Note: the PDK is modified. The flow below ran on IHP SG13G2 with a modified .lib file, in which the cells' delays, pin capacitances and power were randomly rescaled. The results are therefore not those of the original IHP SG13G2. The other PDK files (.lef, .gds, wire RC) are unchanged.

File: config.mk
export PLATFORM = ihp-sg13g2
export DESIGN_NAME = address_bank_setter
export DESIGN_NICKNAME = d
export VERILOG_FILES = /design/src/rtl/address_bank_setter.sv
export SDC_FILE = /design/constraint.sdc
export NUM_CORES = 1
export LEC_CHECK = 0
export BUFFER_PORTS_ARGS = -buffer_cell sg13g2_buf_2
export CAP_MARGIN = 20
export CORE_AREA = 20 20 83 86
export CTS_CLUSTER_SIZE = 7
export DETAILED_ROUTE_END_ITERATION = 8
export DIE_AREA = 0 0 103 106
export LIB_FILES = /design/modified/sg13g2_stdcell_typ_1p20V_25C.lib
export PLACE_DENSITY_LB_ADDON = 0.25
export SYNTH_ARGS = -nofsm -noshare
export SYNTH_HDL_FRONTEND = slang
export SYNTH_SLANG_ARGS = --single-unit
export TNS_END_PERCENT = 50
File: constraint.sdc
create_clock -name single_clk -period 1.3 [get_ports single_clk]
set_input_delay 0.26 -clock single_clk [delete_from_list [all_inputs] [get_ports single_clk]]
set_output_delay 0.26 -clock single_clk [all_outputs]
set_load 0.005 [all_outputs]
File: src/rtl/address_bank_setter.sv
// address_bank_setter: independent read/write register-bank pointers with set, toggle, wrap-increment and a context stack.
// Latency: a command sampled on a rising edge is visible on every output right after that edge (1 cycle).
// Backpressure: none; one command per cycle is always accepted, illegal commands are dropped and flagged in err.
//
// Ports:
//   single_clk, reset       clock and synchronous active-high reset (reset wins over everything)
//   cmd_valid, cmd, cmd_bank command strobe, 3-bit opcode, target bank for SET_W/SET_R/PUSH
//   err_clear               clears the sticky error bits (a same-cycle new error still sets its bit)
//   write_bank, read_bank   current bank pointers (registered)
//   stack_level             occupied context-stack entries; stack_full / stack_empty decoded from it
//   err                     sticky {range, underflow, overflow}
//
// Build option: define ADDR_SETTER_STACK_EN to build the PUSH/POP context stack. Without it PUSH and
// POP are NOPs, stack_level/stack_full/stack_empty are constant and err[1:0] stays 0.
module address_bank_setter #(
  parameter int BANK_COUNT  = 4,
  parameter int BANK_WIDTH  = 2,
  parameter int STACK_DEPTH = 4,
  parameter int DEPTH_WIDTH = 3
) (
  input  logic                   single_clk,
  input  logic                   reset,
  input  logic                   cmd_valid,
  input  logic [2:0]             cmd,
  input  logic [BANK_WIDTH-1:0]  cmd_bank,
  input  logic                   err_clear,
  output logic [BANK_WIDTH-1:0]  write_bank,
  output logic [BANK_WIDTH-1:0]  read_bank,
  output logic [DEPTH_WIDTH-1:0] stack_level,
  output logic                   stack_full,
  output logic                   stack_empty,
  output logic [2:0]             err
);

  typedef enum logic [2:0] {
    OP_NOP   = 3'b000,
    OP_TOG_W = 3'b001,
    OP_SET_W = 3'b010,
    OP_TOG_R = 3'b011,
    OP_SET_R = 3'b100,
    OP_INC   = 3'b101,
    OP_PUSH  = 3'b110,
    OP_POP   = 3'b111
  } opcode_t;

  localparam logic [BANK_WIDTH-1:0] BANK_ONE  = BANK_WIDTH'(1);
  localparam logic [BANK_WIDTH-1:0] BANK_LAST = BANK_WIDTH'(BANK_COUNT - 1);

  // Pointer width may cover more codes than there are banks; only 0..BANK_COUNT-1 are legal.
  function automatic logic in_range(input logic [BANK_WIDTH-1:0] b);
    return 32'(b) < 32'(BANK_COUNT);
  endfunction

  // Explicit wrap at the last bank so non-power-of-2 bank counts work.
  function automatic logic [BANK_WIDTH-1:0] bank_inc(input logic [BANK_WIDTH-1:0] b);
    return (b == BANK_LAST) ? '0 : b + BANK_ONE;
  endfunction

  opcode_t               op;
  logic [BANK_WIDTH-1:0] write_tog;
  logic [BANK_WIDTH-1:0] read_tog;
  logic [BANK_WIDTH-1:0] write_nxt;
  logic [BANK_WIDTH-1:0] read_nxt;
  logic [2:0]            err_new;
  logic [2:0]            err_nxt;

  assign op        = opcode_t'(cmd);
  assign write_tog = write_bank ^ BANK_ONE;
  assign read_tog  = read_bank ^ BANK_ONE;

`ifdef ADDR_SETTER_STACK_EN
  // Storage is rounded up to a power of two so the slot index is a plain slice of stack_level.
  localparam int PTR_W = (STACK_DEPTH > 1) ? $clog2(STACK_DEPTH) : 1;
  localparam int SLOTS = 1 << PTR_W;
  localparam logic [DEPTH_WIDTH-1:0] LEVEL_ONE = DEPTH_WIDTH'(1);
  localparam logic [DEPTH_WIDTH-1:0] LEVEL_MAX = DEPTH_WIDTH'(STACK_DEPTH);

  logic                   push_go;
  logic                   pop_go;
  logic [DEPTH_WIDTH-1:0] level_dec;
  logic [BANK_WIDTH-1:0]  stack_read  [SLOTS];
  logic [BANK_WIDTH-1:0]  stack_write [SLOTS];

  assign stack_full  = (stack_level == LEVEL_MAX);
  assign stack_empty = (stack_level == '0);
  assign level_dec   = stack_level - LEVEL_ONE;
`else
  assign stack_level = '0;
  assign stack_full  = 1'b0;
  assign stack_empty = 1'b1;
`endif

  always_comb begin
    write_nxt = write_bank;
    read_nxt  = read_bank;
    err_new   = 3'b000;
`ifdef ADDR_SETTER_STACK_EN
    push_go   = 1'b0;
    pop_go    = 1'b0;
`endif
    if (cmd_valid) begin
      case (op)
        OP_NOP: ;
        OP_TOG_W: begin
          if (in_range(write_tog)) write_nxt = write_tog;
          else                     err_new[2] = 1'b1;
        end
        OP_TOG_R: begin
          if (in_range(read_tog)) read_nxt = read_tog;
          else                    err_new[2] = 1'b1;
        end
        OP_SET_W: begin
          if (in_range(cmd_bank)) write_nxt = cmd_bank;
          else                    err_new[2] = 1'b1;
        end
        OP_SET_R: begin
          if (in_range(cmd_bank)) read_nxt = cmd_bank;
          else                    err_new[2] = 1'b1;
        end
        OP_INC: begin
          write_nxt = bank_inc(write_bank);
          read_nxt  = bank_inc(read_bank);
        end
`ifdef ADDR_SETTER_STACK_EN
        // Full and out-of-range are reported independently; either one blocks the push.
        OP_PUSH: begin
          err_new[0] = stack_full;
          err_new[2] = !in_range(cmd_bank);
          if (!stack_full && in_range(cmd_bank)) begin
            push_go   = 1'b1;
            write_nxt = cmd_bank;
            read_nxt  = cmd_bank;
          end
        end
        OP_POP: begin
          err_new[1] = stack_empty;
          if (!stack_empty) begin
            pop_go    = 1'b1;
            write_nxt = stack_write[level_dec[PTR_W-1:0]];
            read_nxt  = stack_read[level_dec[PTR_W-1:0]];
          end
        end
`endif
        default: ;
      endcase
    end
    // A new error in the clearing cycle still lands in its bit.
    err_nxt = (err_clear ? 3'b000 : err) | err_new;
`ifndef ADDR_SETTER_STACK_EN
    err_nxt[1:0] = 2'b00;
`endif
  end

  always_ff @(posedge single_clk) begin
    if (reset) begin
      write_bank <= '0;
      read_bank  <= '0;
      err        <= 3'b000;
    end else begin
      write_bank <= write_nxt;
      read_bank  <= read_nxt;
      err        <= err_nxt;
    end
  end

`ifdef ADDR_SETTER_STACK_EN
  always_ff @(posedge single_clk) begin
    if (reset)        stack_level <= '0;
    else if (push_go) stack_level <= stack_level + LEVEL_ONE;
    else if (pop_go)  stack_level <= level_dec;
  end

  // Context storage carries no reset; only stack_level decides what is valid.
  always_ff @(posedge single_clk) begin
    if (push_go && !reset) begin
      stack_read[stack_level[PTR_W-1:0]]  <= read_bank;
      stack_write[stack_level[PTR_W-1:0]] <= write_bank;
    end
  end
`endif

endmodule

File: ihp-sg13g2_excerpts/config.mk
# Excerpt of ihp-sg13g2/config.mk
# The design's config.mk overrides what is set with ?=.
export DONT_USE_CELLS += \
sg13g2_lgcp_1 \
sg13g2_sighold \
sg13g2_slgcp_1 \
sg13g2_dfrbp_2
export IO_PLACER_V ?= Metal2
export IO_PLACER_H ?= Metal3
export MIN_ROUTING_LAYER    ?= Metal2
export MAX_ROUTING_LAYER    ?= Metal5
File: ihp-sg13g2_excerpts/tech.lef
# Excerpt of ihp-sg13g2/lef/sg13g2_tech.lef
LAYER Metal1
  TYPE ROUTING ;
  DIRECTION HORIZONTAL ;
  PITCH 0.42 ;
  WIDTH 0.16 ;
END Metal1
LAYER Metal2
  TYPE ROUTING ;
  DIRECTION VERTICAL ;
  PITCH 0.48 ;
  WIDTH 0.20 ;
END Metal2
LAYER Metal3
  TYPE ROUTING ;
  DIRECTION HORIZONTAL ;
  PITCH 0.42 ;
  WIDTH 0.20 ;
END Metal3
LAYER Metal4
  TYPE ROUTING ;
  DIRECTION VERTICAL ;
  PITCH 0.48 ;
  WIDTH 0.20 ;
END Metal4
LAYER Metal5
  TYPE ROUTING ;
  DIRECTION HORIZONTAL ;
  PITCH 0.42 ;
  WIDTH 0.20 ;
END Metal5
# Excerpt of ihp-sg13g2/lef/sg13g2_stdcell.lef
SITE CoreSite
  CLASS CORE ;
  SIZE 0.48 BY 3.78 ;
END CoreSite
File: ihp-sg13g2_excerpts/setRC.tcl
# Excerpt of ihp-sg13g2/setRC.tcl
# Resistance in kohm and capacitance in pF, per um of wire. Final timing uses extracted values instead.
set_layer_rc -layer Metal2 -resistance 2.53519E-03 -capacitance 1.69121E-04
set_layer_rc -layer Metal3 -resistance 1.54329E-03 -capacitance 1.82832E-04
set_layer_rc -layer Metal4 -resistance 6.31424E-04 -capacitance 1.66454E-04
set_layer_rc -layer Metal5 -resistance 6.84051E-04 -capacitance 8.57431E-05
set_wire_rc -signal -resistance 2.07259E-03 -capacitance 1.73072E-04
set_wire_rc -clock -resistance 2.48603E-03 -capacitance 1.44812E-04
File: ihp-sg13g2_excerpts/modified/cells.lib
/* Modified .lib (not the original IHP SG13G2 values) */
/* An excerpt, not the whole library; the values are the modified ones that the flow read. Cells:
   for some kinds of gate, the type with the most instances after synthesis of the first run. It
   also covers part of the worst setup path after synthesis of the first run. Some of that path's
   arcs have their delay table, with only the index points near the path's slews and loads. Of an
   arc's conditions, only those that set its delay on the path are kept. The other tables are
   samples, cut to their first index points. Everything else is left out. */
/* /design/modified/sg13g2_stdcell_typ_1p20V_25C.lib (modified) */
library (sg13g2_stdcell_typ_1p20V_25C) {
  delay_model : table_lookup;
  capacitive_load_unit (1,pf);
  leakage_power_unit : "1pW";
  time_unit : "1ns";
  voltage_unit : "1V";
  nom_voltage : 1.2;
  power_lut_template (POWER_7x7ds1) {
    variable_1 : input_transition_time;
    variable_2 : total_output_net_capacitance;
  }
  lu_table_template (TIMING_DELAY_7x7ds1) {
    variable_1 : input_net_transition;
    variable_2 : total_output_net_capacitance;
  }
  power_lut_template (passive_POWER_7x1ds1) {
    variable_1 : input_transition_time;
  }
  cell (sg13g2_a21o_1) {
    area : 12.7008;
    pin (X) {
      direction : "output";
      function : "((A1*A2)+B1)";
      max_capacitance : 0.3;
      timing () {
        related_pin : "B1";
        timing_sense : positive_unate;
        timing_type : combinational;
        when : "(A1 * !A2)";
        cell_rise (TIMING_DELAY_7x7ds1) {
          index_1 ("0.174, 0.3294, 0.6408");
          index_2 ("0.001, 0.0234");
          values ( \
            "0.19476, 0.321088", \
            "0.248135, 0.383022", \
            "0.321161, 0.473751" \
          );
        }
      }
    }
    pin (A1) {
      direction : "input";
      capacitance : 0.00353285;
    }
    pin (A2) {
      direction : "input";
      capacitance : 0.00364954;
    }
    pin (B1) {
      direction : "input";
      capacitance : 0.00342112;
    }
  }
  cell (sg13g2_a221oi_1) {
    area : 14.5152;
    cell_leakage_power : 156.277;
    pin (Y) {
      direction : "output";
      function : "!((A1*A2)+(B1*B2)+C1)";
      max_capacitance : 0.3;
      timing () {
        related_pin : "A1";
        timing_sense : negative_unate;
        timing_type : combinational;
        when : "(A2 * B1 * !B2 * !C1)";
        cell_rise (TIMING_DELAY_7x7ds1) {
          index_1 ("0.0186, 0.0966");
          index_2 ("0.001, 0.0234");
          values ( \
            "0.192222, 0.55323", \
            "0.243247, 0.60804" \
          );
        }
      }
    }
    pin (A1) {
      direction : "input";
      capacitance : 0.00385652;
    }
    pin (A2) {
      direction : "input";
      capacitance : 0.00390321;
    }
    pin (B1) {
      direction : "input";
      capacitance : 0.00380189;
    }
    pin (B2) {
      direction : "input";
      capacitance : 0.00392677;
    }
    pin (C1) {
      direction : "input";
      capacitance : 0.00371267;
    }
  }
  cell (sg13g2_and2_1) {
    area : 9.072;
    cell_leakage_power : 118.345;
    pin (X) {
      direction : "output";
      function : "(A*B)";
      max_capacitance : 0.3;
      timing () {
        related_pin : "A";
        timing_sense : positive_unate;
        timing_type : combinational;
        cell_rise (TIMING_DELAY_7x7ds1) {
          index_1 ("0.0186, 0.0966, 0.174");
          index_2 ("0.001, 0.0234, 0.039");
          values ( \
            "0.100772, 0.205325, 0.271753", \
            "0.149701, 0.255732, 0.322045", \
            "0.181809, 0.289096, 0.355753" \
          );
        }
      }
    }
    pin (A) {
      direction : "input";
      capacitance : 0.00249171;
    }
    pin (B) {
      direction : "input";
      capacitance : 0.0024854;
    }
  }
  cell (sg13g2_buf_1) {
    area : 7.2576;
    cell_leakage_power : 86.0473;
    pin (X) {
      direction : "output";
      function : "A";
      max_capacitance : 0.3;
      internal_power () {
        related_pin : "A";
        rise_power (POWER_7x7ds1) {
          index_1 ("0.0186, 0.0966, 0.174");
          index_2 ("0.001, 0.0234, 0.039");
          values ( \
            "0.00954308, 0.0102278, 0.0102102", \
            "0.00908989, 0.00965111, 0.00977937", \
            "0.00915334, 0.00956504, 0.00957944" \
          );
        }
      }
    }
    pin (A) {
      direction : "input";
      capacitance : 0.00212759;
    }
  }
  cell (sg13g2_buf_16) {
    area : 45.36;
    pin (X) {
      direction : "output";
      function : "A";
      max_capacitance : 4.8;
      timing () {
        related_pin : "A";
        timing_sense : positive_unate;
        timing_type : combinational;
        cell_fall (TIMING_DELAY_7x7ds1) {
          index_1 ("0.0186, 0.0966");
          index_2 ("0.001, 0.3744");
          values ( \
            "0.0706976, 0.145107", \
            "0.112176, 0.188035" \
          );
        }
      }
    }
    pin (A) {
      direction : "input";
      capacitance : 0.0160269;
    }
  }
  cell (sg13g2_dfrbpq_1) {
    area : 48.9888;
    cell_leakage_power : 821.931;
    pin (Q) {
      direction : "output";
      function : "IQ";
      max_capacitance : 0.3;
      timing () {
        related_pin : "CLK";
        timing_sense : non_unate;
        timing_type : rising_edge;
        cell_rise (TIMING_DELAY_7x7ds1) {
          index_1 ("0.0186, 0.0966, 0.174");
          index_2 ("0.001, 0.0234, 0.039");
          values ( \
            "0.200079, 0.283592, 0.339036", \
            "0.24817, 0.332419, 0.388012", \
            "0.281027, 0.36512, 0.420699" \
          );
        }
      }
    }
    pin (CLK) {
      direction : "input";
      capacitance : 0.00293586;
      internal_power () {
        rise_power (passive_POWER_7x1ds1) {
          index_1 ("0.0186, 0.0966");
          values ( \
            "0.0166807, 0.0160974" \
          );
        }
      }
    }
    pin (D) {
      direction : "input";
      capacitance : 0.0015048;
    }
    pin (RESET_B) {
      direction : "input";
      capacitance : 0.00539186;
    }
    ff (IQ,IQN) {
      clear : "RESET_B'";
      clocked_on : "CLK";
      next_state : "D";
    }
  }
  cell (sg13g2_inv_1) {
    area : 5.4432;
    cell_leakage_power : 80.6441;
    pin (Y) {
      direction : "output";
      function : "!(A)";
      max_capacitance : 0.3;
      timing () {
        related_pin : "A";
        timing_sense : negative_unate;
        timing_type : combinational;
        cell_rise (TIMING_DELAY_7x7ds1) {
          index_1 ("0.0186, 0.0966");
          index_2 ("0.001, 0.0234");
          values ( \
            "0.0281736, 0.116309", \
            "0.0545718, 0.174509" \
          );
        }
      }
    }
    pin (A) {
      direction : "input";
      capacitance : 0.00326889;
    }
  }
  cell (sg13g2_nand2b_1) {
    area : 9.072;
    cell_leakage_power : 104.181;
    pin (Y) {
      direction : "output";
      function : "!(!A_N*B)";
      max_capacitance : 0.3;
      internal_power () {
        related_pin : "B";
        rise_power (POWER_7x7ds1) {
          index_1 ("0.0186, 0.0966");
          index_2 ("0.001, 0.0234");
          values ( \
            "0.00213893, 0.00229924", \
            "0.00198747, 0.00216114" \
          );
        }
      }
    }
    pin (A_N) {
      direction : "input";
      capacitance : 0.00210765;
    }
    pin (B) {
      direction : "input";
      capacitance : 0.00284385;
    }
  }
  cell (sg13g2_nand4_1) {
    area : 10.8864;
    pin (Y) {
      direction : "output";
      function : "!(A*B*C*D)";
      max_capacitance : 0.3;
      timing () {
        related_pin : "D";
        timing_sense : negative_unate;
        timing_type : combinational;
        cell_fall (TIMING_DELAY_7x7ds1) {
          index_1 ("0.0966, 0.174");
          index_2 ("0.001, 0.0234");
          values ( \
            "0.115322, 0.307384", \
            "0.13409, 0.332242" \
          );
        }
      }
    }
    pin (A) {
      direction : "input";
      capacitance : 0.00269877;
    }
    pin (B) {
      direction : "input";
      capacitance : 0.00282972;
    }
    pin (C) {
      direction : "input";
      capacitance : 0.00284733;
    }
    pin (D) {
      direction : "input";
      capacitance : 0.00281938;
    }
  }
  cell (sg13g2_nor2_1) {
    area : 7.2576;
    cell_leakage_power : 87.8989;
    pin (Y) {
      direction : "output";
      function : "!(A+B)";
      max_capacitance : 0.3;
    }
    pin (A) {
      direction : "input";
      capacitance : 0.00431777;
    }
    pin (B) {
      direction : "input";
      capacitance : 0.00414507;
    }
  }
  cell (sg13g2_nor2b_2) {
    area : 12.7008;
    pin (Y) {
      direction : "output";
      function : "!(A+!B_N)";
      max_capacitance : 0.6;
      timing () {
        related_pin : "A";
        timing_sense : negative_unate;
        timing_type : combinational;
        cell_rise (TIMING_DELAY_7x7ds1) {
          index_1 ("0.0186, 0.0966, 0.174");
          index_2 ("0.001, 0.0468");
          values ( \
            "0.0451612, 0.245369", \
            "0.0754188, 0.297297", \
            "0.0907037, 0.346658" \
          );
        }
      }
    }
    pin (A) {
      direction : "input";
      capacitance : 0.00805374;
    }
    pin (B_N) {
      direction : "input";
      capacitance : 0.00380627;
    }
  }
  cell (sg13g2_o21ai_1) {
    area : 9.072;
    cell_leakage_power : 165.898;
    pin (Y) {
      direction : "output";
      function : "!((A1+A2)*B1)";
      max_capacitance : 0.3;
      timing () {
        related_pin : "A1";
        timing_sense : negative_unate;
        timing_type : combinational;
        cell_rise (TIMING_DELAY_7x7ds1) {
          index_1 ("0.0186, 0.0966");
          index_2 ("0.001, 0.0234");
          values ( \
            "0.078873, 0.26388", \
            "0.112511, 0.302118" \
          );
        }
      }
    }
    pin (A1) {
      direction : "input";
      capacitance : 0.0032704;
    }
    pin (A2) {
      direction : "input";
      capacitance : 0.00324038;
    }
    pin (B1) {
      direction : "input";
      capacitance : 0.00311334;
    }
  }
  cell (sg13g2_or2_2) {
    area : 10.8864;
    cell_leakage_power : 158.032;
    pin (X) {
      direction : "output";
      function : "(A+B)";
      max_capacitance : 0.6;
      timing () {
        related_pin : "A";
        timing_sense : positive_unate;
        timing_type : combinational;
        cell_rise (TIMING_DELAY_7x7ds1) {
          index_1 ("0.0186, 0.0966, 0.174");
          index_2 ("0.001, 0.0468");
          values ( \
            "0.0805587, 0.167206", \
            "0.130828, 0.218405", \
            "0.165167, 0.255338" \
          );
        }
      }
    }
    pin (A) {
      direction : "input";
      capacitance : 0.00238241;
    }
    pin (B) {
      direction : "input";
      capacitance : 0.00221512;
    }
  }
  cell (sg13g2_tiehi) {
    area : 7.2576;
    cell_leakage_power : 69.6793;
    pin (L_HI) {
      direction : "output";
      function : "1";
    }
  }
}
Results with the modified .lib:
# ---- Yosys cells after proc, flatten, opt, wreduce, memory -nomap -nowiden
# Cells that the tools add are included.
dict set report op_classes {
  eq_ne 7
  n_shift 0
  n_div 0
  n_addsub 2
  bitwise 4
  muxes 4
  n_reduce_logical 8
  magnitude_cmp 0
  multipliers 0
}
# cell n
set op_table {}
lappend op_table {{$pmux W2 S3} 2}
lappend op_table {{$eq A3 B2 Y1 const B} 2}
lappend op_table {{$eq A3 B3 Y1 const B} 2}
lappend op_table {{$reduce_and A3 Y1} 2}
lappend op_table {{$reduce_bool A3 Y1} 2}
lappend op_table {{$add A2 B1 Y2 const B} 2}
lappend op_table {{$eq A2 B2 Y1 const B} 2}
lappend op_table {{$mux W2} 2}
lappend op_table {{$not A1 Y1} 4}
lappend op_table {{$reduce_and A2 Y1} 2}
lappend op_table {{$reduce_bool A2 Y1} 2}
lappend op_table {{$eq A3 B1 Y1 const B} 1}
dict set report totals {
  latch_bits 0
  memories 0
  output_inout_bits 12
  input_bits 9
  rom_bits 0
  reg_bits 6
  mem_bits_rw 0
}

# ---- Depth between registers and ports, before layout
# Gate-level depths: netlist of the first run.
dict set report logic_depth {
  word_depth 3
  mapped_depth 5
  mapped_depth_nobuf 4
}

# ---- Worst setup path after synthesis of the first run
# No wires, ideal clock.
dict set report synth_path {
  path_type {in2reg}
  start {input port cmd[1]}
  end {register write_bank[1]}
  stages 5
  arrival_ps 1071
  t_required_ps 1139
  setup_ps 161
  slack_ps 67
  n_path_buf 1
  cell_sequence {buf_16 > nor2b_2 > nand4_1 > a221oi_1 > a21o_1}
}
dict set report synth_between {
  elab_chain_cells 3
  word_cells_on_any_way 7
}
# element line_no
set synth_lines {}
lappend synth_lines {{start, declared} 24} ;# input logic [2:0] cmd,
lappend synth_lines {{$eq A3 B3 Y1 (tied with other cells)} 102} ;# case (op)
lappend synth_lines {{$reduce_bool A2 Y1 (no line) or $not A1 Y1 (tied branches)} n/a}
lappend synth_lines {{$reduce_and A3 Y1 (no line)} n/a}
lappend synth_lines {{end signal, assigned} 160} ;# write_bank <= write_nxt;
lappend synth_lines {{end, declared} 27} ;# output logic [BANK_WIDTH-1:0] write_bank,
# Several ways; a longest one is shown, not always the timed one.
# A chain may end at the register's enable or synchronous reset.

# ---- Worst setup path after layout of the first run
dict set report layout_path {
  start {input port cmd[2]}
  end {register write_bank[1]}
}
# Same word-level chain as after synthesis.

# ---- The excerpt's cells in the synthesized netlist of the first run
# cell n total_area_um2
set synth_cell_usage {}
lappend synth_cell_usage {buf_1 9 65.3}
lappend synth_cell_usage {nand2b_1 7 63.5}
lappend synth_cell_usage {inv_1 5 27.2}
lappend synth_cell_usage {dfrbpq_1 4 196.0}
lappend synth_cell_usage {o21ai_1 4 36.3}
lappend synth_cell_usage {nor2_1 4 29.0}
lappend synth_cell_usage {a221oi_1 3 43.5}
lappend synth_cell_usage {nand4_1 3 32.7}
lappend synth_cell_usage {a21o_1 2 25.4}
lappend synth_cell_usage {nor2b_2 2 25.4}
lappend synth_cell_usage {buf_16 1 45.4}
lappend synth_cell_usage {or2_2 1 10.9}
lappend synth_cell_usage {and2_1 1 9.1}
lappend synth_cell_usage {tiehi 1 7.3}
lappend synth_cell_usage {{other types (6)} 14 117.9}
lappend synth_cell_usage {total 61 734.8}

# ---- Worst setup path after synthesis of the first run, arc by arc
# No wires, ideal clock.
dict set report synth_path_start {
  path_type {in2reg}
  port_arrival_ns 0.2600
}
# cell arc edge_in_out input_slew_ns load_pF arc_delay_ns
set synth_arcs {}
lappend synth_arcs {buf_16 {A to X} {fall to fall} 0.0000 0.0352 0.0676}
lappend synth_arcs {nor2b_2 {A to Y} {fall to rise} 0.0246 0.0146 0.1075}
lappend synth_arcs {nand4_1 {D to Y} {rise to fall} 0.1148 0.0039 0.1447}
lappend synth_arcs {a221oi_1 {A1 to Y} {fall to rise} 0.0950 0.0035 0.2830}
lappend synth_arcs {a21o_1 {B1 to X} {rise to rise} 0.2062 0.0015 0.2086}
dict set report synth_path_end {
  arrival_ns 1.0714
  t_required_ns 1.1388
  slack_ns 0.0673
}

Results with the modified .lib:
==> report_table.html, run 1 <==
<table>
<tr><th>Metric</th><th>Value</th></tr>
<tr><th colspan="2">Die</th></tr>
<tr><td>Starting density of the core</td><td>19.5%</td></tr>
<tr><td>Overall die width</td><td>a little over 100 microns</td></tr>
<tr><td>Taps Inserted</td><td>0</td></tr>
<tr><td>Core region area</td><td>between 3000 and 4000 sq um</td></tr>
<tr><td>Chip height</td><td>between 100 and 150 microns</td></tr>
<tr><td>Top-Level Pins</td><td>21</td></tr>
<tr><td>Die Area</td><td>around 11,000 sq um</td></tr>
<tr><td>Number of rows created at floorplan</td><td>16</td></tr>
<tr><th colspan="2">Final layout</th></tr>
<tr><td>Net total in the final layout</td><td>between 90 and 100</td></tr>
<tr><td>Ratio of cells with drive above 1 in the final layout</td><td>a little over a fifth</td></tr>
<tr><td>Layout Cells excl Fill</td><td>between 80 and 90</td></tr>
<tr><td>Count of fill cells added during filler insertion</td><td>between 200 and 300</td></tr>
<tr><td>Leading cell types in the layout, fill and taps excluded</td><td>sg13g2_buf_2, sg13g2_buf_1, sg13g2_nand2b_1, sg13g2_tielo</td></tr>
<tr><td>Most common cell after layout, fill and taps aside</td><td>sg13g2_buf_2</td></tr>
<tr><td>Number of diodes added for antenna fixing</td><td>0</td></tr>
<tr><td>Area of all placed cells without fillers</td><td>approximately 900 sq um</td></tr>
<tr><td>Layout Area Growth over Synthesis</td><td>22.0%</td></tr>
<tr><td>Core Util, Final</td><td>23.8%</td></tr>
<tr><th colspan="2">Timing</th></tr>
<tr><td>Peak Freq</td><td>between 0.8 and 0.9 GHz</td></tr>
<tr><td>Worst Hold Slack</td><td>roughly 0.33 ns</td></tr>
<tr><td>Transition time at the pin with the least slew margin</td><td>about 0.26 ns</td></tr>
<tr><td>Max Slew Vio Count</td><td>0</td></tr>
<tr><td>Worst setup slack after layout</td><td>0.0889 ns</td></tr>
<tr><td>Final setup violation count</td><td>0</td></tr>
<tr><td>Number of hold-slack violations in the final timing report</td><td>0</td></tr>
<tr><td>Max transition margin</td><td>between 80 and 90%</td></tr>
<tr><td>Setup TNS Final</td><td>0 ns</td></tr>
<tr><td>Setup Skew</td><td>0.0000344 ns</td></tr>
<tr><td>Pins over their fanout limit</td><td>0</td></tr>
<tr><td>Unrepaired setup endpoints after global routing</td><td>false</td></tr>
<tr><td>Time the final worst path needs with I/O delays and setup</td><td>1.21 ns</td></tr>
<tr><td>Final period util</td><td>93.2%</td></tr>
<tr><th colspan="2">Global routing</th></tr>
<tr><td>Global-route congestion overflow total</td><td>0</td></tr>
<tr><td>Maximum number of pins on one net before global-route repair</td><td>8</td></tr>
<tr><td>Initial antenna violation count</td><td>0</td></tr>
<tr><td>Global Route Usage Sum</td><td>2.39%</td></tr>
<tr><td>Via count of the first global-routing pass</td><td>467</td></tr>
<tr><td>First-pass GRT wire length</td><td>approximately 2.7 mm</td></tr>
<tr><th colspan="2">Route</th></tr>
<tr><td>Overall routed net length</td><td>between 1.5 and 2 mm</td></tr>
<tr><td>First-pass DRT Iterations</td><td>4</td></tr>
<tr><td>WL per Instance</td><td>between 15 and 20 microns</td></tr>
<tr><td>DRC Markers</td><td>0</td></tr>
<tr><td>Routed vias</td><td>around 430</td></tr>
<tr><td>Iteration-0 DRC count of the detailed router</td><td>21</td></tr>
<tr><td>Via density per instance</td><td>between 5 and 6</td></tr>
<tr><td>Number of nets with antenna violations after routing</td><td>0</td></tr>
<tr><th colspan="2">Pwr</th></tr>
<tr><td>Overall power consumption</td><td>445 uW</td></tr>
<tr><td>Largest vdd supply drop</td><td>roughly 2.2 mV</td></tr>
<tr><td>Lkg Pwr</td><td>between 200 and 250 nW</td></tr>
<tr><td>Power per Cell Area</td><td>497 nW/um^2</td></tr>
<tr><th colspan="2">Clock tree</th></tr>
<tr><td>H-tree levels</td><td>1</td></tr>
<tr><td>Maximum clock insertion buffer count</td><td>2</td></tr>
<tr><td>Gates resized, CTS repair</td><td>0</td></tr>
<tr><td>Clock latency reported for the late side of the worst-skew pair</td><td>0.15 ns</td></tr>
<tr><td>Post-CTS setup-driven buffer insertion count</td><td>0</td></tr>
<tr><td>CTS Root Buffer Type</td><td>sg13g2_buf_2</td></tr>
<tr><td>Num CTS Buffers</td><td>3</td></tr>
<tr><td>Total clock sinks</td><td>4</td></tr>
<tr><td>Number of buffers inserted by hold repair at cts</td><td>0</td></tr>
<tr><td>TritonCTS clock tree</td><td>done</td></tr>
<tr><td>Clock transition at the registers of the reported paths</td><td>~0.04 ns</td></tr>
<tr><th colspan="2">Synth</th></tr>
<tr><td>Yosys warns</td><td>1</td></tr>
<tr><td>Count of state elements after synthesis</td><td>4</td></tr>
<tr><td>Leading register cell type out of synthesis</td><td>sg13g2_dfrbpq_1</td></tr>
<tr><td>Mapped Cells</td><td>around 60</td></tr>
<tr><td>Biggest area consumer among synthesized cells</td><td>sg13g2_dfrbpq_1</td></tr>
<tr><td>Sequential-to-total area share from yosys stat</td><td>26.7%</td></tr>
<tr><td>Top area cells in the synthesized netlist</td><td>sg13g2_dfrbpq_1, sg13g2_buf_1, sg13g2_nand2b_1</td></tr>
<tr><td>Post-synthesis cell type count</td><td>20</td></tr>
<tr><td>Netlist area before placement</td><td>roughly 730 sq um</td></tr>
<tr><td>Mean Syn Cell Area</td><td>12.0 sq um</td></tr>
<tr><td>Fraction of synthesized cell area taken by the top area cell type</td><td>roughly a quarter</td></tr>
<tr><th colspan="2">Run</th></tr>
<tr><td>Max-capacitance violation count</td><td>0</td></tr>
<tr><th colspan="2">Placement</th></tr>
<tr><td>Number of placed cells counting well taps</td><td>82</td></tr>
<tr><td>Area after detailed placement</td><td>between 800 and 900 sq um</td></tr>
<tr><td>RD Place Congestion</td><td>0.502</td></tr>
<tr><td>Input/output buffers</td><td>11</td></tr>
<tr><td>DPL Wire Length</td><td>between 1 and 1.5 mm</td></tr>
<tr><td>Place WS</td><td>-0.0885 ns</td></tr>
<tr><th colspan="2">Setup path</th></tr>
<tr><td>Critical Path Start Type</td><td>primary input</td></tr>
<tr><td>Worst endpoint required time</td><td>roughly 1.3 ns</td></tr>
<tr><td>Worst-path fanout max</td><td>4</td></tr>
<tr><td>Data arrival time at the worst-slack endpoint</td><td>around 1.2 ns</td></tr>
<tr><td>Critical path class</td><td>in -&gt; reg</td></tr>
<tr><td>Setup slack of the most critical reg-to-reg path</td><td>roughly 0.18 ns</td></tr>
<tr><td>CP endpoint kind</td><td>flop</td></tr>
<tr><th colspan="2">Run status</th></tr>
<tr><td>Outcome</td><td>finished clean</td></tr>
<tr><th colspan="2">Hold path</th></tr>
<tr><td>Class of the most critical hold timing path</td><td>in -&gt; reg</td></tr>
</table>
## worst max-delay path, stage by stage
cell and delay (ns):
sg13g2_buf_2 0.07, sg13g2_nor2b_2 0.20, sg13g2_nand4_1 0.15, sg13g2_a221oi_1 0.30
sg13g2_a21o_1 0.23
## final cells by class
type / count / area [sq um] / area share [%]
multi-input combinational: 39 / 377 / 42.1
sequential: 4 / 196 / 21.9
timing repair buffer: 22 / 181 / 20.2
tie: 12 / 87.1 / 9.72
clock buffer: 3 / 27.2 / 3.04
inverter: 5 / 27.2 / 3.04
## cells in the mapped netlist, types with 2 or more instances
library cell,number
sg13g2_buf_1,9
sg13g2_nand2b_1,7
sg13g2_inv_1,5
sg13g2_dfrbpq_1,4
sg13g2_nand2_1,4
sg13g2_nand3_1,4
sg13g2_nor2_1,4
sg13g2_o21ai_1,4
sg13g2_a221oi_1,3
sg13g2_nand4_1,3
sg13g2_a21o_1,2
sg13g2_a21oi_1,2
sg13g2_nor2b_1,2
sg13g2_nor2b_2,2
## sequential cells by signal (all words and copies together), names as in the netlist
signal and cells:
read_bank 2, write_bank 2
## path summary, 6_finish.rpt
kind,from,endpoint,depth (start not counted)
worst min-delay path,reset,read_bank[1],2
worst min register to register,read_bank[1],read_bank[1],2
worst max-delay path,cmd[2],write_bank[1],5
worst max register to register,write_bank[0],write_bank[1],3
## metal layers
layer / GRT usage (%) / wire length (microns)
Metal5: 0 / 0
Metal4: 0 / 8
Metal3: 4.58 / 839
Metal2: 5.01 / 793
## cells by family (layout without fill, tap and decap cells)
kind of cell | after synthesis | in the layout | synth area share, %
AO/OA/AOI/OAI | 11 | 11 | 16.8
flip-flops | 4 | 4 | 26.7
other | 2 | 12 | 1.98
buffers and inverters | 16 | 30 | 20.0
AND/OR/NAND/NOR | 28 | 28 | 34.6
## power breakdown
part           switching [mW]  internal (mW)
logic                  0.0330         0.0397
registers             0.00394          0.261
clock network          0.0322         0.0751
total                  0.0691          0.376
Power figures use the tool's default switching activity.
==> run 2, diff against run 1 <==
==> constraint.sdc (replaced) <==
create_clock -name single_clk -period 0.95 [get_ports single_clk]
set_input_delay 0.19 -clock single_clk [delete_from_list [all_inputs] [get_ports single_clk]]
set_output_delay 0.19 -clock single_clk [all_outputs]
set_load 0.005 [all_outputs]
Results with the modified .lib:
==> report_table.html, run 2 (synthesis gave the netlist of run 1 again) <==
<table>
<tr><th>Metric</th><th>Value</th></tr>
<tr><th colspan="2">Run status</th></tr>
<tr><td>Outcome</td><td>finished with violations</td></tr>
<tr><td>Violated checks</td><td>negative setup slack</td></tr>
<tr><th colspan="2">Setup path</th></tr>
<tr><td>CP endpoint kind</td><td>flop</td></tr>
<tr><td>Worst-path fanout max</td><td>2 (-2)</td></tr>
<tr><td>Critical Path Start Type</td><td>flop</td></tr>
<tr><td>Critical path class</td><td>reg -&gt; reg</td></tr>
<tr><td>Data arrival time at the worst-slack endpoint</td><td>1.08 ns (-0.13 ns)</td></tr>
<tr><td>Worst endpoint required time</td><td>0.96 ns (-0.33 ns)</td></tr>
<tr><th colspan="2">Route</th></tr>
<tr><td>Overall routed net length</td><td>1.86 mm (+14%)</td></tr>
<tr><td>Wire length on Metal2</td><td>942 microns (+19%)</td></tr>
<tr><td>Number of nets with antenna violations after routing</td><td>0 (unchanged)</td></tr>
<tr><td>DRC Markers</td><td>0 (unchanged)</td></tr>
<tr><td>Iteration-0 DRC count of the detailed router</td><td>41 (+95%)</td></tr>
<tr><td>Wire length on Metal4</td><td>3 microns (-63%)</td></tr>
<tr><td>Routed vias</td><td>457 (+6.8%)</td></tr>
<tr><td>Via density per instance</td><td>4.35 (-14%)</td></tr>
<tr><td>WL per Instance</td><td>17.8 microns (-8.0%)</td></tr>
<tr><td>First-pass DRT Iterations</td><td>4 (unchanged)</td></tr>
<tr><td>Metal3 WL post-DR</td><td>918 microns (+9.4%)</td></tr>
<tr><th colspan="2">Placement</th></tr>
<tr><td>DPL Wire Length</td><td>1.54 mm (+8.1%)</td></tr>
<tr><td>Place WS</td><td>-0.308 ns (-0.219 ns)</td></tr>
<tr><td>RD Place Congestion</td><td>0.510 (+1.5%)</td></tr>
<tr><td>Number of placed cells counting well taps</td><td>95 (+16%)</td></tr>
<tr><td>Input/output buffers</td><td>11 (unchanged)</td></tr>
<tr><th colspan="2">Die</th></tr>
<tr><td>Die Area</td><td>10,900 sq um (unchanged)</td></tr>
<tr><td>Overall die width</td><td>103 microns (unchanged)</td></tr>
<tr><td>Number of rows created at floorplan</td><td>16 (unchanged)</td></tr>
<tr><td>Core region area</td><td>3770 sq um (unchanged)</td></tr>
<tr><td>Top-Level Pins</td><td>21 (unchanged)</td></tr>
<tr><td>Chip height</td><td>106 microns (unchanged)</td></tr>
<tr><td>Taps Inserted</td><td>0 (unchanged)</td></tr>
<tr><td>Starting density of the core</td><td>19.5% (unchanged)</td></tr>
<tr><th colspan="2">Clock tree</th></tr>
<tr><td>Num CTS Buffers</td><td>3 (unchanged)</td></tr>
<tr><td>CTS Root Buffer Type</td><td>sg13g2_buf_2</td></tr>
<tr><td>Number of buffers inserted by hold repair at cts</td><td>0 (unchanged)</td></tr>
<tr><td>TritonCTS clock tree</td><td>done</td></tr>
<tr><td>Maximum clock insertion buffer count</td><td>2 (unchanged)</td></tr>
<tr><td>Total clock sinks</td><td>4 (unchanged)</td></tr>
<tr><td>Clock latency reported for the late side of the worst-skew pair</td><td>0.16 ns (about the same)</td></tr>
<tr><td>Clock transition at the registers of the reported paths</td><td>0.04 ns (about the same)</td></tr>
<tr><td>H-tree levels</td><td>1 (unchanged)</td></tr>
<tr><th colspan="2">Timing</th></tr>
<tr><td>Final setup violation count</td><td>3 (+3)</td></tr>
<tr><td>Unrepaired setup endpoints after global routing</td><td>true</td></tr>
<tr><td>Max transition margin</td><td>89.9% (+0.34 points)</td></tr>
<tr><td>Peak Freq</td><td>~0.93 GHz</td></tr>
<tr><td>Worst setup slack after layout</td><td>-0.127 ns (-0.216 ns)</td></tr>
<tr><td>Final period util</td><td>113%</td></tr>
<tr><td>Pins over their fanout limit</td><td>0 (unchanged)</td></tr>
<tr><td>Number of hold-slack violations in the final timing report</td><td>0 (unchanged)</td></tr>
<tr><td>Max Slew Vio Count</td><td>0 (unchanged)</td></tr>
<tr><td>Setup Skew</td><td>0.0000264 ns (-0.00000801 ns)</td></tr>
<tr><td>Transition time at the pin with the least slew margin</td><td>0.252 ns (-0.00864 ns)</td></tr>
<tr><td>Time the final worst path needs with I/O delays and setup</td><td>approximately 1.1 ns</td></tr>
<tr><th colspan="2">Global routing</th></tr>
<tr><td>Initial antenna violation count</td><td>0 (unchanged)</td></tr>
<tr><td>Via count of the first global-routing pass</td><td>530 (+13%)</td></tr>
<tr><td>Global-route congestion overflow total</td><td>0 (unchanged)</td></tr>
<tr><td>First-pass GRT wire length</td><td>3.09 mm (+16%)</td></tr>
<tr><td>Global Route Usage Sum</td><td>2.75% (+0.36 points)</td></tr>
<tr><td>Maximum number of pins on one net before global-route repair</td><td>8 (unchanged)</td></tr>
<tr><th colspan="2">Pwr</th></tr>
<tr><td>Seq pwr share</td><td>55.3% (-4.2 points)</td></tr>
<tr><td>Overall power consumption</td><td>658 uW (+48%)</td></tr>
<tr><td>Relative contribution of the clock network to total power</td><td>23.6% (-0.5 points)</td></tr>
<tr><td>Lkg Pwr</td><td>198 nW (-6.8%)</td></tr>
<tr><td>Switching part of the total power</td><td>16.5% (+0.94 points)</td></tr>
<tr><td>Logic pwr share</td><td>21.1% (+4.8 points)</td></tr>
<tr><td>Largest vdd supply drop</td><td>2.69 mV (+20%)</td></tr>
<tr><td>Power per Cell Area</td><td>604 nW/um^2 (+22%)</td></tr>
<tr><td>Switching power</td><td>108 uW (+57%)</td></tr>
<tr><td>Internal Power</td><td>549 uW (+46%)</td></tr>
<tr><th colspan="2">Final layout</th></tr>
<tr><td>Core Util, Final</td><td>28.8% (+5.1 points)</td></tr>
<tr><td>Layout Area Growth over Synthesis</td><td>48.1%</td></tr>
<tr><td>Leading cell types in the layout, fill and taps excluded</td><td>sg13g2_buf_1, sg13g2_buf_2, sg13g2_nand2b_1, sg13g2_tielo, sg13g2_tiehi</td></tr>
<tr><td>Number of diodes added for antenna fixing</td><td>0 (unchanged)</td></tr>
<tr><td>Ratio of cells with drive above 1 in the final layout</td><td>25.7% (+4.5 points)</td></tr>
<tr><td>Net total in the final layout</td><td>116 (+21%)</td></tr>
<tr><td>Registers with the most flip-flops</td><td>read_bank (2), write_bank (2)</td></tr>
<tr><td>Most common cell after layout, fill and taps aside</td><td>sg13g2_buf_1</td></tr>
<tr><td>Layout Cells excl Fill</td><td>105 (+24%)</td></tr>
<tr><th colspan="2">Hold path</th></tr>
<tr><td>Class of the most critical hold timing path</td><td>in -&gt; reg</td></tr>
<tr><th colspan="2">Run</th></tr>
<tr><td>Max-capacitance violation count</td><td>0 (unchanged)</td></tr>
</table>
## run 2: cell count changes in the layout (fill, tap and decap cells not counted), sizes merged
cell / before / now
buf: 25 / 45
## run 2: layout make-up
type	count	area, sq um
fill	282	2690
multi-input combinational	39	381
timing repair buffer	42	363
sequential	4	201
tie	12	87.1
inverter	5	29.0
clock buffer	3	27.2
## run 2: through the flow
stage               area, sq um  hold WS, ns  TNS (ns)
floorplan                   807        0.270    -0.358
CTS                        1070        0.315    -0.183
global route               1090        0.334    -0.612
detailed placement          965        0.436    -0.922
finish                     1090        0.313    -0.170
global placement            965        0.431    -0.884
## run 2: path summary, 6_finish.rpt
path	startpoint	slack, ns	cells past startpoint	end
min reg2reg	read_bank[1]	0.44	2	read_bank[1]
max	write_bank[1]	-0.13	4	write_bank[1]
min	reset	0.31	3	write_bank[0]
max reg2reg	write_bank[1]	-0.13	4	write_bank[1]
## run 2: layer usage
metal / GRT usage (%) / vias up / share of wire (%)
Metal5: 0 / - / 0
Metal4: 0 / 0 / 0.16
Metal3: 5.10 / 2 / 49
Metal2: 5.98 / 183 / 51
Metal1: - / 272 / -
## run 2: worst max-delay path: stages, from the launching register on
cell and delay [ns]:
sg13g2_dfrbpq_2 0.25, sg13g2_inv_2 0.04, sg13g2_nand4_1 0.10, sg13g2_a221oi_1 0.31, sg13g2_a21o_1 0.23
## run 2: power groups by stage
| stage | Sequential [mW] | Clock, mW | Combinational [mW] |
|---|---|---|---|
| finish | 0.364 | 0.155 | 0.139 |
| CTS | 0.364 | 0.159 | 0.133 |
| detailed placement | 0.365 | 0 | 0.117 |
| floorplan | 0.366 | 0 | 0.0754 |
| global route | 0.364 | 0.170 | 0.155 |
| global placement | 0.366 | 0 | 0.117 |
## run 2: timing repair
item,CTS,global route
endpoints found under the setup margin,4,4
cloned,0,0
gates resized for setup,8,1
setup buffers,8,0
pin swaps,7,2
==> run 3, diff against run 2 <==
--- a/config.mk
+++ b/config.mk
@@ -5,6 +5,7 @@
 export SDC_FILE = /design/constraint.sdc
 export NUM_CORES = 1
 export LEC_CHECK = 0
+export ABC_AREA = 1
 export BUFFER_PORTS_ARGS = -buffer_cell sg13g2_buf_2
 export CAP_MARGIN = 20
 export CORE_AREA = 20 20 83 86
Results with the modified .lib:
==> report_table.html, run 3 <==
<table>
<tr><th>Metric</th><th>Value</th></tr>
<tr><th colspan="2">Run status</th></tr>
<tr><td>Outcome</td><td>finished clean</td></tr>
<tr><th colspan="2">Pwr</th></tr>
<tr><td>Relative contribution of the clock network to total power</td><td>23.8% (+0.2 points)</td></tr>
<tr><td>Lkg Pwr</td><td>213 nW (+7.8%)</td></tr>
<tr><td>Logic pwr share</td><td>16.0% (-5.1 points)</td></tr>
<tr><td>Internal Power</td><td>516 uW (-6.0%)</td></tr>
<tr><td>Switching part of the total power</td><td>15.9% (-0.60 points)</td></tr>
<tr><td>Largest vdd supply drop</td><td>6.99 mV (+160%)</td></tr>
<tr><td>Switching power</td><td>97.4 uW (-10%)</td></tr>
<tr><td>Power per Cell Area</td><td>688 nW/um^2 (+14%)</td></tr>
<tr><td>Overall power consumption</td><td>614 uW (-6.7%)</td></tr>
<tr><td>Seq pwr share</td><td>60.2% (+4.9 points)</td></tr>
<tr><th colspan="2">Timing</th></tr>
<tr><td>Setup TNS Final</td><td>0 ns (+0.170 ns)</td></tr>
<tr><td>Number of hold-slack violations in the final timing report</td><td>0 (unchanged)</td></tr>
<tr><td>Setup Skew</td><td>0.0000297 ns (+0.00000332 ns)</td></tr>
<tr><td>Unrepaired setup endpoints after global routing</td><td>false</td></tr>
<tr><td>Worst setup slack after layout</td><td>0.108 ns (+0.235 ns)</td></tr>
<tr><td>Max transition margin</td><td>94.4% (+4.5 points)</td></tr>
<tr><td>Peak Freq</td><td>1.19 GHz (+28%)</td></tr>
<tr><td>Worst Hold Slack</td><td>0.351 ns (+0.0374 ns)</td></tr>
<tr><td>Pins over their fanout limit</td><td>0 (unchanged)</td></tr>
<tr><td>Time the final worst path needs with I/O delays and setup</td><td>0.842 ns (-0.235 ns)</td></tr>
<tr><td>Final setup violation count</td><td>0 (-3)</td></tr>
<tr><td>Transition time at the pin with the least slew margin</td><td>0.141 ns (-0.112 ns)</td></tr>
<tr><td>Max Slew Vio Count</td><td>0 (unchanged)</td></tr>
<tr><td>Final period util</td><td>88.6% (-25 points)</td></tr>
<tr><th colspan="2">Die</th></tr>
<tr><td>Overall die width</td><td>103 microns (unchanged)</td></tr>
<tr><td>Taps Inserted</td><td>0 (unchanged)</td></tr>
<tr><td>Die Area</td><td>10,900 sq um (unchanged)</td></tr>
<tr><td>Top-Level Pins</td><td>21 (unchanged)</td></tr>
<tr><td>Starting density of the core</td><td>19.1% (-0.38 points)</td></tr>
<tr><td>Core region area</td><td>3770 sq um (unchanged)</td></tr>
<tr><td>Chip height</td><td>106 microns (unchanged)</td></tr>
<tr><td>Number of rows created at floorplan</td><td>16 (unchanged)</td></tr>
<tr><th colspan="2">Final layout</th></tr>
<tr><td>Area of all placed cells without fillers</td><td>893 sq um (-18%)</td></tr>
<tr><td>Registers with the most flip-flops</td><td>read_bank (2), write_bank (2)</td></tr>
<tr><td>Leading cell types in the layout, fill and taps excluded</td><td>sg13g2_nand2_1, sg13g2_buf_2, sg13g2_nand3_1</td></tr>
<tr><td>Ratio of cells with drive above 1 in the final layout</td><td>30.7% (+5.0 points)</td></tr>
<tr><td>Layout Cells excl Fill</td><td>88 (-16%)</td></tr>
<tr><td>Count of fill cells added during filler insertion</td><td>286 (+1.4%)</td></tr>
<tr><td>Most common cell after layout, fill and taps aside</td><td>sg13g2_nand2_1</td></tr>
<tr><td>Layout Area Growth over Synthesis</td><td>23.9%</td></tr>
<tr><td>Net total in the final layout</td><td>99 (-15%)</td></tr>
<tr><td>Number of diodes added for antenna fixing</td><td>0 (unchanged)</td></tr>
<tr><td>Core Util, Final</td><td>23.7% (-5.2 points)</td></tr>
<tr><th colspan="2">Setup path</th></tr>
<tr><td>Critical path cell sequence</td><td>inv_1 &gt; nand2_1 &gt; nand2_1 &gt; nand2_1 &gt; nand2_2 &gt; nor2_2 &gt; nor2_2</td></tr>
<tr><td>Delay of the slowest critical-path stage</td><td>0.25 ns (-0.06 ns)</td></tr>
<tr><td>Critical Path Start Type</td><td>flop</td></tr>
<tr><td>Slowest library cell on the worst path</td><td>sg13g2_dfrbpq_1</td></tr>
<tr><td>Most frequent CP cell</td><td>sg13g2_nand2_1</td></tr>
<tr><td>Data arrival time at the worst-slack endpoint</td><td>0.85 ns (-0.23 ns)</td></tr>
<tr><td>Critical path class</td><td>reg -&gt; reg</td></tr>
<tr><td>CP endpoint kind</td><td>flop</td></tr>
<tr><td>Worst endpoint required time</td><td>0.96 ns (about the same)</td></tr>
<tr><td>Worst-path fanout max</td><td>3 (+1)</td></tr>
<tr><th colspan="2">Synth</th></tr>
<tr><td>Post-synth top cells</td><td>sg13g2_nand2_1, sg13g2_nand3_1, sg13g2_inv_1, sg13g2_buf_1, sg13g2_nand2_2</td></tr>
<tr><td>Most common cell in the netlist</td><td>sg13g2_nand2_1</td></tr>
<tr><td>Mean Syn Cell Area</td><td>10.6 sq um (-12%)</td></tr>
<tr><td>Leading register cell type out of synthesis</td><td>sg13g2_dfrbpq_1</td></tr>
<tr><td>Count of state elements after synthesis</td><td>4 (unchanged)</td></tr>
<tr><td>Yosys warns</td><td>1 (unchanged)</td></tr>
<tr><td>Post-synthesis cell type count</td><td>14 (-30%)</td></tr>
<tr><td>Biggest area consumer among synthesized cells</td><td>sg13g2_dfrbpq_1</td></tr>
<tr><td>Netlist area before placement</td><td>720 sq um (-2.0%)</td></tr>
<tr><td>Sequential-to-total area share from yosys stat</td><td>27.2% (+0.54 points)</td></tr>
<tr><td>Mapped Cells</td><td>68 (+11%)</td></tr>
<tr><td>Top area cells in the synthesized netlist</td><td>sg13g2_dfrbpq_1, sg13g2_nand2_1, sg13g2_nand3_1</td></tr>
<tr><td>Fraction of synthesized cell area taken by the top area cell type</td><td>27.2% (+0.54 points)</td></tr>
<tr><th colspan="2">Placement</th></tr>
<tr><td>Place WS</td><td>-0.00388 ns (+0.304 ns)</td></tr>
<tr><td>RD Place Congestion</td><td>0.482 (-5.4%)</td></tr>
<tr><td>Input/output buffers</td><td>11 (unchanged)</td></tr>
<tr><td>DPL Wire Length</td><td>1.36 mm (-12%)</td></tr>
<tr><td>Number of placed cells counting well taps</td><td>85 (-11%)</td></tr>
<tr><td>Area after detailed placement</td><td>864 sq um (-11%)</td></tr>
<tr><th colspan="2">Global routing</th></tr>
<tr><td>Via count of the first global-routing pass</td><td>419 (-21%)</td></tr>
<tr><td>Initial antenna violation count</td><td>0 (unchanged)</td></tr>
<tr><td>Maximum number of pins on one net before global-route repair</td><td>7 (-1)</td></tr>
<tr><td>First-pass GRT wire length</td><td>2.25 mm (-27%)</td></tr>
<tr><td>Global-route congestion overflow total</td><td>0 (unchanged)</td></tr>
<tr><td>Global Route Usage Sum</td><td>1.97% (-0.77 points)</td></tr>
<tr><th colspan="2">Clock tree</th></tr>
<tr><td>Post-CTS setup-driven buffer insertion count</td><td>0 (-8)</td></tr>
<tr><td>Number of buffers inserted by hold repair at cts</td><td>0 (unchanged)</td></tr>
<tr><td>Maximum clock insertion buffer count</td><td>2 (unchanged)</td></tr>
<tr><td>Total clock sinks</td><td>4 (unchanged)</td></tr>
<tr><td>H-tree levels</td><td>1 (unchanged)</td></tr>
<tr><td>Num CTS Buffers</td><td>3 (unchanged)</td></tr>
<tr><td>CTS Root Buffer Type</td><td>sg13g2_buf_2</td></tr>
<tr><td>Clock latency reported for the late side of the worst-skew pair</td><td>0.16 ns (about the same)</td></tr>
<tr><td>TritonCTS clock tree</td><td>done</td></tr>
<tr><td>Clock transition at the registers of the reported paths</td><td>0.04 ns (about the same)</td></tr>
<tr><th colspan="2">Route</th></tr>
<tr><td>Number of nets with antenna violations after routing</td><td>0 (unchanged)</td></tr>
<tr><td>Overall routed net length</td><td>1.54 mm (-17%)</td></tr>
<tr><td>Iteration-0 DRC count of the detailed router</td><td>14 (-66%)</td></tr>
<tr><td>Via density per instance</td><td>4.53 (+4.2%)</td></tr>
<tr><td>DRC Markers</td><td>0 (unchanged)</td></tr>
<tr><td>First-pass DRT Iterations</td><td>3 (-1)</td></tr>
<tr><td>WL per Instance</td><td>17.5 microns (-1.2%)</td></tr>
<tr><td>Routed vias</td><td>399 (-13%)</td></tr>
<tr><th colspan="2">Hold path</th></tr>
<tr><td>Class of the most critical hold timing path</td><td>in -&gt; reg</td></tr>
<tr><th colspan="2">Run</th></tr>
<tr><td>Max-capacitance violation count</td><td>0 (unchanged)</td></tr>
</table>
## run 3: cell count changes in the layout (fill, tap and decap cells not counted), sizes merged
cell	delta
nand3	+7
and2	-1
a221oi	-3
or2	-1
nor2	-2
o21ai	-3
buf	-27
nor2b	-4
a21oi	-2
nand2	+16
a21o	-2
inv	+9
nand4	+1
nand2b	-5
## run 3: metal layers
layer	wire length [microns]	up-vias	global-route usage, %	share of wire, %
Metal1	-	234	-	-
Metal2	676	165	3.91	44
Metal3	867	0	3.95	56
Metal4	0	0	0	0
Metal5	0	-	0	0
## run 3: worst paths after layout
path / endpoint / slack, ns / from / cells past startpoint
setup / recovery: write_bank[1] / 0.11 / write_bank[1] / 7
hold reg to reg: write_bank[1] / 0.52 / write_bank[1] / 4
hold / removal: write_bank[1] / 0.35 / reset / 4
setup reg to reg: write_bank[1] / 0.11 / write_bank[1] / 7
## run 3: cell type report
type	count	area [sq um]	area share, %
Multi-Input combinational cell	40	356	39.8
Sequential cell	4	198	22.2
Timing Repair Buffer	15	129	14.4
Inverter	14	96.2	10.8
Tie cell	12	87.1	9.76
Clock buffer	3	27.2	3.05
## run 3: cells by family after synthesis
family / share of synthesized area, %
other: 2.02
buffers and inverters: 21.4
AOI/OAI and AO/OA: 1.26
and+or+nand+nor: 48.1
DFF: 27.2
## run 3: power by group through the flow
stage	sequential (mW)	clock (mW)	combinational [mW]
after global routing	0.371	0.154	0.111
after detailed placement	0.372	0	0.0969
final	0.370	0.146	0.0979
after global placement	0.372	0	0.0966
after floorplan	0.371	0	0.0603
after CTS	0.369	0.149	0.0974
## run 3: worst max-delay path: cells and delay by family, from the launching register on
family                 cells  cell delay [ns]
flip-flops                 1             0.25
AND/OR/NAND/NOR            6             0.36
buffers and inverters      1             0.08
## run 3: timing repair
action                                  in CTS  in global routing
gates resized for setup                      0                  1
endpoints found under the hold margin        0                  0
endpoints found under the setup margin       0                  1
